==> config.mk <==
export PLATFORM = ihp-sg13g2
export DESIGN_NAME = lsu
export DESIGN_NICKNAME = d
export VERILOG_FILES = /design/src/rtl/lsu.sv
export SDC_FILE = /design/constraint.sdc
export NUM_CORES = 1
export LEC_CHECK = 0
export BUFFER_PORTS_ARGS = -buffer_cell sg13g2_buf_4
export CORE_MARGIN = 17
export CORE_UTILIZATION = 50
export CTS_BUF_LIST = sg13g2_buf_8
export DETAILED_ROUTE_END_ITERATION = 7
export PLACE_DENSITY = 0.8
export RECOVER_POWER = 50
export SLEW_MARGIN = 25
export SYNTH_ARGS = -nofsm -noshare
export SYNTH_HDL_FRONTEND = slang
export SYNTH_SLANG_ARGS = --single-unit
export TNS_END_PERCENT = 5
==> constraint.sdc <==
create_clock -name clk_i -period 1.5 [get_ports clk_i]
set_input_delay 0 -clock clk_i [delete_from_list [all_inputs] [get_ports clk_i]]
set_output_delay 0 -clock clk_i [all_outputs]
set_load 0.01 [all_outputs]
==> src/rtl/lsu.sv <==
// Memory-stage load/store unit: one outstanding req/gnt/rvalid transaction,
// lane steering for stores, aligned extraction and extension for loads.
module lsu #(
  parameter int ADDR_WIDTH = 32
) (
  input  logic                  clk_i,
  input  logic                  rst_ni,
  input  logic                  ex_valid_i,
  output logic                  ex_ready_o,
  input  logic                  op_load_i,
  input  logic [2:0]            funct3_i,
  input  logic [ADDR_WIDTH-1:0] addr_i,
  input  logic [31:0]           wdata_i,
  output logic                  data_req_o,
  input  logic                  data_gnt_i,
  output logic                  data_we_o,
  output logic [3:0]            data_be_o,
  output logic [ADDR_WIDTH-1:0] data_addr_o,
  output logic [31:0]           data_wdata_o,
  input  logic                  data_rvalid_i,
  input  logic [31:0]           data_rdata_i,
  output logic                  wb_valid_o,
  output logic [31:0]           wb_data_o,
  output logic                  misaligned_o
);

  typedef enum logic [1:0] {IDLE, REQ, WAIT, RESP} state_t;

  state_t      state;
  logic        load_p0;
  logic        fault_p0;
  logic [2:0]  funct3_p0;
  logic [1:0]  off_p0;
  logic [31:0] rdata_p1;

  function automatic logic [3:0] be_gen(input logic [2:0] f3, input logic [1:0] o);
    case (f3[1:0])
      2'b00:   be_gen = 4'b0001 << o;
      2'b01:   be_gen = 4'b0011 << o;
      default: be_gen = 4'b1111;
    endcase
  endfunction

  function automatic logic [31:0] wdata_gen(input logic [2:0] f3, input logic [31:0] w);
    case (f3[1:0])
      2'b00:   wdata_gen = {4{w[7:0]}};
      2'b01:   wdata_gen = {2{w[15:0]}};
      default: wdata_gen = w;
    endcase
  endfunction

  function automatic logic [31:0] load_ext(input logic [2:0] f3, input logic [1:0] o,
                                           input logic [31:0] rd);
    logic [31:0] s;
    s = rd >> {o, 3'b000};
    case (f3)
      3'b000:  load_ext = {{24{s[7]}}, s[7:0]};
      3'b100:  load_ext = {24'h0, s[7:0]};
      3'b001:  load_ext = {{16{s[15]}}, s[15:0]};
      3'b101:  load_ext = {16'h0, s[15:0]};
      default: load_ext = s;
    endcase
  endfunction

  // Illegal encodings and misaligned halfword/word accesses never reach the bus.
  function automatic logic is_fault(input logic ld, input logic [2:0] f3, input logic [1:0] o);
    logic illegal;
    logic mis;
    illegal  = ld ? (f3 == 3'b011 || f3 == 3'b110 || f3 == 3'b111)
                  : (f3[2] || f3[1:0] == 2'b11);
    mis      = (f3[1:0] == 2'b01 && o[0]) || (f3[1:0] == 2'b10 && o != 2'b00);
    is_fault = illegal || mis;
  endfunction

  assign ex_ready_o = (state == IDLE);

  always_ff @(posedge clk_i) begin
    if (!rst_ni) begin
      state        <= IDLE;
      data_req_o   <= 1'b0;
      data_we_o    <= 1'b0;
      data_be_o    <= 4'h0;
      data_addr_o  <= '0;
      data_wdata_o <= 32'h0;
      wb_valid_o   <= 1'b0;
      wb_data_o    <= 32'h0;
      misaligned_o <= 1'b0;
    end else begin
      wb_valid_o   <= 1'b0;
      wb_data_o    <= 32'h0;
      misaligned_o <= 1'b0;
      case (state)
        // p0: accept op from execute and present the bus request
        IDLE: if (ex_valid_i) begin
          load_p0   <= op_load_i;
          funct3_p0 <= funct3_i;
          off_p0    <= addr_i[1:0];
          fault_p0  <= is_fault(op_load_i, funct3_i, addr_i[1:0]);
          if (is_fault(op_load_i, funct3_i, addr_i[1:0])) begin
            state <= RESP;
          end else begin
            state        <= REQ;
            data_req_o   <= 1'b1;
            data_we_o    <= !op_load_i;
            data_be_o    <= be_gen(funct3_i, addr_i[1:0]);
            data_addr_o  <= {addr_i[ADDR_WIDTH-1:2], 2'b00};
            data_wdata_o <= wdata_gen(funct3_i, wdata_i);
          end
        end
        REQ: if (data_gnt_i) begin
          data_req_o <= 1'b0;
          state      <= load_p0 ? WAIT : RESP;
        end
        // p1: capture extracted read data
        WAIT: if (data_rvalid_i) begin
          rdata_p1 <= load_ext(funct3_p0, off_p0, data_rdata_i);
          state    <= RESP;
        end
        // p2: single-cycle writeback pulse
        RESP: begin
          wb_valid_o   <= 1'b1;
          misaligned_o <= fault_p0;
          wb_data_o    <= (load_p0 && !fault_p0) ? rdata_p1 : 32'h0;
          state        <= IDLE;
        end
        default: state <= IDLE;
      endcase
    end
  end

endmodule

==> Word level (Yosys, flattened, before mapping) <==
Index checks and enable logic that the tools add are counted.
{ "word_totals": {"inputBits": 105, "regBits": 143, "out_inout_bits": 105, "word_cells": 71} }
{ "classes": {"n_eq_ne": 16, "shift": 3, "bitwise": 1, "mux": 15, "reduce_logical": 22} }
{ "ops": {"columns": ["cell", "count"], "rows": [
  ["one-hot mux 32 bit (4 select lines)", 1],
  ["one-hot mux 32 bit (2 select lines)", 1],
  ["right shift 32 x 5 -> 32 bit", 1],
  ["AND reduction 3 bit", 5],
  ["equality test 3 bit (second input constant)", 4],
  ["equality test 2 bit (second input constant)", 4],
  ["two-way mux 2 bit", 4],
  ["!= test 2 bit (second input constant)", 4],
  ["one-hot mux 2 bit (4 select lines)", 1],
  ["one-hot mux 4 bit (2 select lines)", 1],
  ["two-way mux 1 bit", 6],
  ["logical OR 1 bit", 5],
  ["equality test 2 x 1 -> 1 bit (second input constant)", 2],
  ["zero test 2 bit", 2],
  ["AND reduction 4 bit", 1],
  ["nonzero test 2 bit", 2],
  ["left shift 1 x 2 -> 4 bit (first input constant)", 1],
  ["left shift 2 x 2 -> 4 bit (first input constant)", 1],
  ["equality test 3 x 1 -> 1 bit (second input constant)", 1],
  ["equality test 3 x 2 -> 1 bit (second input constant)", 1],
  ["logical AND 1 bit", 3],
  ["zero test 3 bit", 1],
  ["zero test 1 bit", 2],
  ["one-hot mux 1 bit (2 select lines)", 1],
  ["2 further kinds", 2]
]} }

==> Depth between registers and ports, before layout <==
Gate-level depths: netlist (run 1).
{ "logic_depth": {"ltp_word": 8, "depth_mapped": 8, "ltp_nobuf": 4} }

==> Worst setup path after synthesis (run 1) <==
Ideal clock, no wire load.
{ "synth_timing": {"path_type": "flip-flop to flip-flop", "startpoint": "register state[0]", "endpoint": "register rdata_p1[22]", "stages_incl_launch_ff": 9, "arrival_ns": 0.961, "period_less_slack_ns": 1.082, "t_required_ns": 1.380, "setup_time_ns": 0.120, "n_path_buf": 4, "path_slack_ns": 0.418, "cell_sequence": "dfrbpq_1 > buf_8 > nand2b_2 > or2_1 > buf_4 > or4_1 > buf_4 > buf_8 > nand3_1"} }
{ "synth_between": {"elab_chain_len": 2} }
{ "synth_rtl": {"columns": ["item", "line_no", "text"], "rows": [
  ["start: declaration", "29", "state_t state;"],
  ["start signal: assignment", "112", "state <= load_p0 ? WAIT : RESP;"],
  ["equality test 2 bit", "92", "case (state)"],
  ["AND reduction 3 bit (no source line)", null, null],
  ["end signal: assignment", "116", "rdata_p1 <= load_ext(funct3_p0, off_p0, data_rdata_i);"],
  ["end: declaration", "34", "logic [31:0] rdata_p1;"]
]} }
Every way passes these cells.
A chain may end at the register's enable or synchronous reset.

==> Worst setup path in the final report (run 1) <==
{ "layout_timing": {"startpoint": "input funct3_i[0]", "endpoint": "register data_wdata_o[23]"} }
{ "layout_between": {"elab_chain_len": 7, "word_cells_on_any_way": 18, "classes_between": "eq/ne (6); mux (2); bitwise (1); reduce/logical (9)"} }
{ "layout_rtl": {"columns": ["item", "line_no", "text"], "rows": [
  ["start: declaration", "11", "input logic [2:0] funct3_i,"],
  ["equality test 3 x 2 -> 1 bit or equality test 3 bit (tied branches)", "69", "illegal = ld ? (f3 == 3'b011 || f3 == 3'b110 || f3 == 3'b111)"],
  ["logical OR 1 bit (2 in series)", "69", null],
  ["two-way mux 1 bit", "69", null],
  ["logical OR 1 bit", "72", "is_fault = illegal || mis;"],
  ["NOT 1 bit (no source line)", null, null],
  ["AND reduction 3 bit (no source line)", null, null],
  ["end signal: assignment", "107", "data_wdata_o <= wdata_gen(funct3_i, wdata_i);"],
  ["end: declaration", "19", "output logic [31:0] data_wdata_o,"]
]} }
Several ways; a longest one is shown, not always the timed one.

==> summary.md, run 1 <==
| Metric | Value |
|---|---|
| HPWL reported at the end of detailed placement | `22.7 mm` |
| Drt pass-1 iters | `5` |
| Total grt overflow | `0` |
| Critical path peak fanout | `8` |
| Antenna Cells | `0` |
| Share of layout cells above drive strength 1 | `13.8%` |
| Reg clk slew, reported paths | `0.03 ns` |
| Startpoint Class | `input pin` |
| Reg2reg end | `data_addr_o[29]` |
| WL final | `31.2 mm` |
| Setup TNS | `0 ns` |
| Max VDD drop | `25,200 uV` |
| Final period util | `86.2%` |
| # fillers | `1,064` |
| Antenna violations before repair | `0` |
| R2r startpoint | `state[1]` |
| Period minus WS final | `1.29 ns` |
| Vias per std cell | `5.34` |
| Post-CTS Resized | `0` |
| Flops & latches, synth | `143` |
| Final #Nets | `1,267` |
| Max Clk Rate | `773 MHz` |
| Flop-to-flop setup slack | `0.22 ns` |
| Power Density | `596 mW/mm2` |
| Via count | `6,275` |
| Postcts setup bufs | `0` |
| Measured slew at the worst slew-check pin | `0.377 ns` |
| Setup CP Type | `in2reg` |
| CP endpoint kind | `flip-flop` |
| Tapcells | `0` |
| Final setup viols | `0` |
| Failing checks | `fanout limit` |
| Arr. time, crit path | `1.47 ns` |
| Pwr Total | `11,200 uW` |
| Worst-Skew Late Latency | `0.30 ns` |
| CTS tree | `done` |
| Die footprint | `0.0380 mm2` |
| MaxCap Viol Count | `0` |
| Cts bufs inserted | `49` |
| Critical Path Source | `funct3_i[0]` |
| Req. time, crit path | `1.68 ns` |
| Cell variety after synth | `32` |
| Htree depth | `5` |
| Hold Crit Class | `in2reg` |
| Die extent in x | `195 um` |
| Core area | `0.0255 mm2` |
| Syn_area_per_cell | `19.0 um2` |
| Hold Path Sink | `data_req_o` |
| 1st-iter DRT viols | `359` |
| Clock buffer depth | `3` |
| Root Buffer | `buf_8` |
| Initial Util | `50.9%` |
| Final RePlAce weighted congestion | `0.589` |
| Max-fanout violation count | `1` |
| Yosys warnings | `1` |
| I/O Buffers | `207` |
| Final Hold Violating Endpoints | `0` |
| Hold Path Depth | `4` |
| RSZ-0062 raised after global routing | `false` |
| Wire per inst | `26.6 um` |
| IO Pins | `210` |
| R2R depth | `6` |
| Xor-xnor portion of the synthesized cell area | `0%` |
| Die Ht | `195 um` |
| Status | `finished with violations` |
| Post-synth top flop | `dfrbpq_1` |
| Seq/Total Area, Yosys | `54.0%` |
| Max Slew Vio Count | `0` |
| Row Count | `42` |
| Mux contribution to synthesized area | `14.2%` |
| Syn Inst Count | `683` |
| Complex-gate fraction of the synthesized area | `7.69%` |
| Largest family of logic cells by synthesized area | `simple AND/OR/NAND/NOR gates` |
| Hold bufs inserted after CTS | `68` |
| Area grow syn2layout | `45.3%` |
| Total Routing Usage GR | `10.8%` |
| Clock Sinks | `143` |
| Worst hold start | `data_gnt_i` |
| Clk_skew | `0.00819 ns` |
| Global-route wire length before repair | `46.6 mm` |
| Residual DRC count | `0` |
| Headroom to the max-slew limit | `85.0%` |
| Vias in the first global route | `6,436` |
| Mapped cell area | `0.0130 mm2` |
| Simple-Gate Fraction of Synth Area | `18.2%` |
| LEAKAGE | `0.570 uW` |
| Final ANT Viol Nets | `0` |
| Pin count of the biggest net entering global routing | `17` |
==> per-stage QoR <==
stage / setup slack, ns / utilization (%) / instances / cell area (um2) / hold WS, ns
2_1_floorplan: 0.418 / - / 826 / 14000 / 0.117
3_3_place_gp: 0.253 / 66.1 / 1042 / 16800 / 0.206
3_5_place_dp: 0.202 / 66.1 / 1042 / 16800 / 0.210
4_1_cts: 0.193 / 75.3 / 1174 / 19200 / 0.0000170
5_1_grt: 0.103 / 74.0 / 1175 / 18800 / 0.00485
6_report: 0.206 / 74.0 / 1175 / 18800 / 0.00686
==> critical path, stage by stage <==
cell and delay (ns):
dlygate4sd3_1 0.37, buf_4 0.11, and2_1 0.10, or3_1 0.13
a21o_1 0.26, buf_1 0.26, mux2_1 0.22
==> kinds of logic (layout without fill, tap and decap cells) <==
family | after synthesis | after routing
mux | 100 | 100
buf+inv | 72 | 421
simple gates | 271 | 271
other cells | 2 | 145
compound gates | 95 | 95
flops | 143 | 143
==> report_power, final <==
part | internal [uW] | switching, uW | total (uW)
sequential | 5900 | 203 | 6100
clock | 2420 | 1250 | 3660
combinational | 782 | 671 | 1450
==> state kept, by name, indices dropped and copies added, names as in the netlist, 2 cells and up <==
| signal | flops |
|---|---|
| funct3_p0 | 3 |
| off_p0 | 2 |
| rdata_p1 | 32 |
| state | 2 |
| wb_data_o | 32 |
| data_be_o | 4 |
| data_addr_o | 30 |
| data_wdata_o | 32 |
==> placed cells by master (no fill, tap or decap), types with 23 or more instances in the layout <==
cell	synthesis	routed
a21oi_1	28	28
a22oi_1	24	24
and2_1	150	150
buf_1	30	110
buf_4	5	104
buf_8	7	49
dfrbpq_1	143	143
dlygate4sd2_1	0	54
dlygate4sd3_1	0	69
inv_1	15	30
mux2_1	99	99
nand2_1	69	69
o21ai_1	23	23
tiehi	1	143
==> final cells by class <==
class                      instances  area (um2)  area share [%]
clock buffer                      49        1160            6.14
timing repair buffer             342        4260            22.6
multi-input combinational        466        5190            27.6
clock inverter                    15        81.6           0.434
sequential                       143        7010            37.2
inverter                          15        81.6           0.434
tie                              145        1050            5.59
==> synthesized netlist by cell type (11+ instances only) <==
master    instances  area (um2)
nand2_1          69         501
or2_1            11        99.8
dfrbpq_1        143        7010
mux2_1           99        1800
a22oi_1          24         260
buf_2            13         118
nand3_1          18         163
buf_1            30         218
o21ai_1          23         209
inv_1            15        81.6
and2_1          150        1360
a21oi_1          28         254
==> how the worst max path moves through the flow <==
stage                  endpoint  slack (ns)  cells after the start
6_report       data_wdata_o[23]        0.21                      7
5_1_grt         data_addr_o[29]        0.10                      6
4_1_cts         data_addr_o[29]        0.19                      6
3_5_place_dp    data_addr_o[29]        0.20                      6
3_3_place_gp    data_addr_o[24]        0.25                      6
2_1_floorplan      rdata_p1[22]        0.42                      8
==> metal layers <==
metal	wire (um)	global-route usage, %
Metal3	12700	15.7
Metal2	17300	28.5
Metal5	11	0
Metal4	1230	0.498
Power figures use the tool's default switching activity.
==> run 2: changes to the inputs <==
PLACE_DENSITY = 0.86   (was 0.8)
==> summary.md, run 2 (synthesis gave the netlist of run 1 again) <==
| Metric | Value |
|---|---|
| Status | `finished with violations` |
| Failing checks | `fanout limit` |
| Max VDD drop | `10,100 uV (-60%)` |
| 1st-iter DRT viols | `440 (+23%)` |
| Seq pwr share | `54.4% (about the same)` |
| Final setup viols | `0 (unchanged)` |
| Initial Util | `50.9% (unchanged)` |
| Global-route wire length before repair | `48.4 mm (+3.9%)` |
| Total grt overflow | `0 (unchanged)` |
| Setup TNS | `0 ns (unchanged)` |
| Die footprint | `0.0380 mm2 (unchanged)` |
| CP Cell Sequence | `nand2b_2 -> or2_1 -> buf_1 -> buf_1 -> a22oi_1 -> nand2_1` |
| Die Ht | `195 um (unchanged)` |
| Area grow syn2layout | `44.5%` |
| HPWL reported at the end of detailed placement | `23.3 mm (+2.8%)` |
| Critical path peak fanout | `8 (unchanged)` |
| LEAKAGE | `0.581 uW (+2.0%)` |
| MaxCap Viol Count | `0 (unchanged)` |
| Reg clk slew, reported paths | `0.03 ns (about the same)` |
| Vias in the first global route | `6,470 (+0.53%)` |
| R2R depth | `6 (unchanged)` |
| CTS tree | `done` |
| Switching part of the total | `19.2% (+0.25 points)` |
| Vias per std cell | `5.42 (+1.5%)` |
| Final period util | `86.4% (+0.12 points)` |
| Tapcells | `0 (unchanged)` |
| Die extent in x | `195 um (unchanged)` |
| Drt pass-1 iters | `4 (-1)` |
| Clk pwr share | `32.6% (about the same)` |
| Clk_skew | `0.00753 ns (-0.000653 ns)` |
| CP endpoint kind | `flip-flop` |
| Residual DRC count | `0 (unchanged)` |
| Worst-Skew Late Latency | `0.30 ns (about the same)` |
| Final ANT Viol Nets | `0 (unchanged)` |
| Highest cell delay on the worst timing path | `0.24 ns (-0.13 ns)` |
| # fillers | `1,059 (-0.47%)` |
| Req. time, crit path | `1.67 ns (about the same)` |
| Grt Metal4 use | `0.498% (unchanged)` |
| Final #Nets | `1,267 (unchanged)` |
| Htree depth | `5 (unchanged)` |
| Metal2 Usage GRT | `30.0% (+1.5 points)` |
| Leading registers by flop count | `data_wdata_o: 32 flops, rdata_p1: 32 flops, wb_data_o: 32 flops` |
| I/O Buffers | `207 (unchanged)` |
| Most common cell after layout, fill and taps aside | `and2_1` |
| Switch Pwr | `2160 uW (+1.6%)` |
| Pwr Total | `11,200 uW (+0.25%)` |
| WL final | `32.4 mm (+3.6%)` |
| Pin count of the biggest net entering global routing | `17 (unchanged)` |
| Period minus WS final | `1.30 ns (+0.00175 ns)` |
| Final Hold Violating Endpoints | `0 (unchanged)` |
| Most frequent CP cell | `buf_1` |
| Clock buffer depth | `3 (unchanged)` |
| Pint | `9090 uW (about the same)` |
| Combinational Power Share | `13.0% (about the same)` |
| Top delay family on crit path | `buffers and inverters` |
| Slowest CP cell | `dfrbpq_1` |
| Max-fanout violation count | `1 (unchanged)` |
| Clock Sinks | `143 (unchanged)` |
| Hold Path Depth | `4 (unchanged)` |
| Total Routing Usage GR | `11.3% (+0.47 points)` |
| GR peak layer | `Metal2` |
| IO Pins | `210 (unchanged)` |
| Final RePlAce weighted congestion | `0.586 (-0.37%)` |
| Max Clk Rate | `772 MHz (-0.14%)` |
| Headroom to the max-slew limit | `84.5% (-0.46 points)` |
| Row Count | `42 (unchanged)` |
| Metal3 Usage GRT | `16.2% (+0.51 points)` |
| Hold Crit Class | `in2reg` |
| CP bufs+invs | `2 (-1)` |
| Startpoint Class | `flip-flop` |
| Setup CP Type | `reg2reg` |
| Core area | `0.0255 mm2 (unchanged)` |
| Share of layout cells above drive strength 1 | `13.8% (unchanged)` |
| Via count | `6,370 (+1.5%)` |
| Antenna Cells | `0 (unchanged)` |
| Final instance area | `0.0187 mm2 (-0.52%)` |
| Root Buffer | `buf_8` |
| Most frequent cells in the layout | `150 x and2_1, 143 x dfrbpq_1, 143 x tiehi` |
| Wire per inst | `27.5 um (+3.6%)` |
| Antenna violations before repair | `0 (unchanged)` |
| DP Area | `0.0168 mm2 (about the same)` |
| Worst path depth | `6 (-1)` |
| Max Slew Vio Count | `0 (unchanged)` |
| Arr. time, crit path | `1.47 ns (about the same)` |
| WHS | `0.0232 ns (+0.0164 ns)` |
| Measured slew at the worst slew-check pin | `0.389 ns (+0.0114 ns)` |
| Power Density | `600 mW/mm2 (+0.78%)` |
| RSZ-0062 raised after global routing | `false` |
| Cts bufs inserted | `49 (unchanged)` |
| Postcts setup bufs | `0 (unchanged)` |
==> run 2: changes by cell type in the layout (fill, tap and decap cells not counted), sizes merged <==
cell and delta:
buf +13, dlygate4sd2 -12, dlygate4sd3 -1
==> run 2: through the flow <==
step,setup WS [ns],std cells,utilization [%]
floorplan,0.418,826,-
global placement,0.325,1043,66.1
detailed placement,0.240,1043,66.1
CTS,0.216,1175,75.4
global route,0.123,1175,73.6
finish,0.205,1175,73.6
==> run 2: power by group through the flow <==
stage | Clock, uW | Sequential [uW] | Combinational, uW
3_3_place_gp | 0 | 6150 | 1290
6_report | 3670 | 6120 | 1460
3_5_place_dp | 0 | 6160 | 1340
2_1_floorplan | 0 | 6070 | 918
5_1_grt | 3890 | 6160 | 1580
4_1_cts | 3680 | 6120 | 1470
==> run 2: repair_timing <==
| item | 4_1_cts | 5_1_grt |
|---|---|---|
| hold endpoints to repair | 72 | 0 |
| gates resized for setup | 0 | 0 |
| hold buffers | 68 | 0 |
==> run 2: layer usage <==
layer   routed length, um  share of wire, %
Metal2              17900                55
Metal3              13100                40
Metal4               1330               4.1
Metal5                  0                 0
==> run 2: worst register-to-register path: cells and delay by family (launching register included) <==
kind	cells	stage delay [ns]
buffers and inverters	2	0.42
DFF	1	0.24
and+or+nand+nor	3	0.38
AOI/OAI and AO/OA	1	0.13
==> run 2: final cells by class <==
| cell class | count | area [um2] | area share, % |
|---|---|---|---|
| clock inverter | 15 | 81.6 | 0.436 |
| multi-input combinational | 466 | 5200 | 27.7 |
| tie | 145 | 1050 | 5.62 |
| inverter | 15 | 81.6 | 0.436 |
| clock buffer | 49 | 1160 | 6.17 |
| sequential | 143 | 7010 | 37.4 |
| timing repair buffer | 342 | 4160 | 22.2 |
==> run 2: worst paths after layout <==
check,end,startpoint,slack (ns)
hold reg to reg,wb_data_o[13],rdata_p1[13],0.27
hold / removal,data_wdata_o[17],wdata_i[17],0.02
setup reg to reg,rdata_p1[26],state[0],0.20
setup / recovery,rdata_p1[26],state[0],0.20
==> run 3: changes to the inputs <==
ABC_AREA = 1   (was unset)
==> summary.md, run 3 <==
| Metric | Value |
|---|---|
| Max Slew Vio Count | `0 (unchanged)` |
| Metal2 Wirelength | `16.7 mm (-6.8%)` |
| Reg clk slew, reported paths | `0.03 ns (about the same)` |
| Clock Sinks | `143 (unchanged)` |
| Residual DRC count | `0 (unchanged)` |
| Pint | `9330 uW (+2.6%)` |
| Post-layout util | `73.5% (about the same)` |
| Combinational Power Share | `16.7% (+3.7 points)` |
| Global-route wire length before repair | `49.0 mm (+1.2%)` |
| Antenna Cells | `0 (unchanged)` |
| Flops & latches, synth | `143 (unchanged)` |
| Clock buffer depth | `3 (unchanged)` |
| WL Metal3 | `13.9 mm (+5.9%)` |
| Die Ht | `196 um (+0.36%)` |
| Failing checks | `fanout limit` |
| Final ANT Viol Nets | `0 (unchanged)` |
| Final RePlAce weighted congestion | `0.596 (+1.6%)` |
| Cts bufs inserted | `49 (unchanged)` |
| Vias in the first global route | `7,258 (+12%)` |
| Setup TNS | `0 ns (unchanged)` |
| Max Clk Rate | `697 MHz (-9.8%)` |
| Switch Pwr | `2520 uW (+17%)` |
| Clk pwr share | `30.7% (-1.9 points)` |
| RSZ-0062 raised after global routing | `false` |
| Req. time, crit path | `1.68 ns (about the same)` |
| Headroom to the max-slew limit | `91.9% (+7.4 points)` |
| Vias per std cell | `5.27 (-2.8%)` |
| Setup CP Type | `in2reg` |
| Wire per inst | `23.3 um (-16%)` |
| Share of layout cells above drive strength 1 | `12.4% (-1.4 points)` |
| I/O Buffers | `207 (unchanged)` |
| HPWL reported at the end of detailed placement | `23.8 mm (+2.4%)` |
| Row Count | `42 (unchanged)` |
| Pin count of the biggest net entering global routing | `17 (unchanged)` |
| Top-count cell post-synth | `nor2_1` |
| Post-CTS Resized | `0 (unchanged)` |
| Startpoint Class | `input pin` |
| Most common cell after layout, fill and taps aside | `nor2_1` |
| Tapcells | `0 (unchanged)` |
| Top-area cell type share of the netlist area | `53.6% (-0.48 points)` |
| 1st-iter DRT viols | `368 (-16%)` |
| Critical path peak fanout | `8 (unchanged)` |
| Clk_skew | `0.00542 ns (-0.00211 ns)` |
| Yosys warnings | `1 (unchanged)` |
| DR WL Metal4 | `1.20 mm (-9.4%)` |
| Htree depth | `5 (unchanged)` |
| Via count | `7,200 (+13%)` |
| Drt pass-1 iters | `5 (+1)` |
| Die footprint | `0.0383 mm2 (+0.73%)` |
| Top layer reached by signal wires | `Metal5` |
| Cell variety after synth | `24 (-25%)` |
| Dpl cells | `1,254 (+20%)` |
| Postcts setup bufs | `0 (unchanged)` |
| Highest cell delay on the worst timing path | `0.37 ns (+0.13 ns)` |
| Die extent in x | `196 um (+0.36%)` |
| Root Buffer | `buf_8` |
| Mapped cell area | `0.0131 mm2 (+0.88%)` |
| CP bufs+invs | `5 (+3)` |
| MaxCap Viol Count | `0 (unchanged)` |
| LEAKAGE | `0.570 uW (-2.0%)` |
| CP Cell Sequence | `dlygate4sd3_1 -> buf_4 -> nor2_1 -> inv_2 -> buf_1 -> nor2_1 -> nand3b_1 -> dlygate4sd3_1 -> nand2_1 -> nand2_1` |
| Main area contributors after synthesis | `dfrbpq_1 54%, nor2_1 8.4%, a21oi_1 8.1%, nand2_1 8.0%, nand3_1 6.3%` |
| Seq pwr share | `52.5% (-1.9 points)` |
| Initial Util | `51.1% (+0.14 points)` |
| Switching part of the total | `21.3% (+2.1 points)` |
| Max-fanout violation count | `1 (unchanged)` |
| Antenna violations before repair | `0 (unchanged)` |
| Syn Inst Count | `875 (+28%)` |
| Arr. time, crit path | `1.61 ns (+0.14 ns)` |
| WL final | `31.8 mm (-1.7%)` |
| CP endpoint kind | `flip-flop` |
| Final setup viols | `0 (unchanged)` |
| Seq/Total Area, Yosys | `53.6% (-0.48 points)` |
| Total Routing Usage GR | `11.0% (-0.30 points)` |
| Top delay family on crit path | `buffers and inverters` |
| Syn_area_per_cell | `14.9 um2 (-21%)` |
| Final period util | `95.7% (+9.3 points)` |
| CTS tree | `done` |
| Measured slew at the worst slew-check pin | `0.203 ns (-0.185 ns)` |
| Status | `finished with violations` |
| Hold Crit Class | `in2reg` |
| Post-synth top flop | `dfrbpq_1` |
| Max VDD drop | `19,200 uV (+91%)` |
| Area grow syn2layout | `44.0%` |
| Slowest CP cell | `dlygate4sd3_1` |
| Leading registers by flop count | `data_wdata_o: 32 flops, rdata_p1: 32 flops, wb_data_o: 32 flops` |
| Top cells by count, synth | `151 x nor2_1, 145 x nand2_1, 143 x dfrbpq_1` |
| Worst-Skew Late Latency | `0.30 ns (about the same)` |
| IO Pins | `210 (unchanged)` |
| Most frequent cells in the layout | `151 x nor2_1, 145 x nand2_1, 143 x dfrbpq_1, 143 x tiehi, 140 x buf_1` |
| Final Hold Violating Endpoints | `0 (unchanged)` |
| Total grt overflow | `0 (unchanged)` |
| Period minus WS final | `1.44 ns (+0.140 ns)` |
| Power Density | `630 mW/mm2 (+4.8%)` |
| Core area | `0.0256 mm2 (+0.60%)` |
| Finished Layout Cells | `1,367 (+16%)` |
| Final #Nets | `1,459 (+15%)` |
| Dominant cell type by area after synthesis | `dfrbpq_1` |
run 3: cell count changes in the layout (fill, tap and decap cells not counted), sizes merged, moves of 24 or more:
cell   delta
and2    -149
nor2    +144
mux2     -91
a21oi    +87
nand2    +78
nand3    +73
inv      +52
nor2b    +25
a22oi    -24
run 3: repair_timing:
action	CTS	global route
endpoints found under the setup margin	0	0
endpoints found under the hold margin	54	0
hold buffers	49	0
run 3: tightest hold or removal path: cells and delay by family:
kind / cells / cell delay (ns)
buffers and inverters: 1 / 0.06
AOI/OAI and AO/OA: 1 / 0.05
and+or+nand+nor: 3 / 0.17
run 3: path summary, 6_finish.rpt:
kind / startpoint / end / slack, ns / cells past startpoint
min: data_rdata_i[2] / rdata_p1[2] / 0.02 / 5
max: funct3_i[0] / data_wdata_o[28] / 0.06 / 10
max reg2reg: state[0] / data_addr_o[8] / 0.16 / 6
min reg2reg: rdata_p1[19] / wb_data_o[19] / 0.27 / 1
run 3: cells by family after synthesis:
family	after synthesis	share of synthesized area [%]
AOI/OAI and AO/OA	145	10.1
other	2	0.111
and+or+nand+nor	442	27.0
buffers and inverters	135	8.16
DFF	143	53.6
muxes	8	1.11
run 3: power by group through the flow:
stage          Sequential (uW)  Clock [uW]  Combinational [uW]
2_1_floorplan             6200           0                1280
3_3_place_gp              6260           0                1830
3_5_place_dp              6270           0                1890
4_1_cts                   6240        3680                1990
5_1_grt                   6270        3850                2180
6_report                  6230        3640                1980
run 3: through the flow:
stage                     total power [uW]  instance area, um2  setup WS, ns  hold WS [ns]
after global routing                 12300               18800      0.000396       0.00198
final                                11900               18800        0.0646        0.0219
after global placement                8080               17100         0.299         0.198
after floorplan                       7490               14100         0.548        0.0994
after detailed placement              8160               17100         0.240         0.200
after CTS                            11900               19200         0.120       0.00152
run 3: layer usage:
layer | track usage [%] | up-vias
Metal1 | - | 3739
Metal2 | 28.4 | 3232
Metal3 | 16.7 | 227
Metal4 | 0.0924 | 2
Metal5 | 0 | -
run 3: area by class of cell:
cell class                      instances  area (um2)
Sequential cell                       143        7010
Fill cell                            1097        6780
Multi-Input combinational cell        595        4990
Timing Repair Buffer                  353        4170
Clock buffer                           49        1160
Tie cell                              145        1050
Inverter                               67         374
Clock inverter                         15        81.6
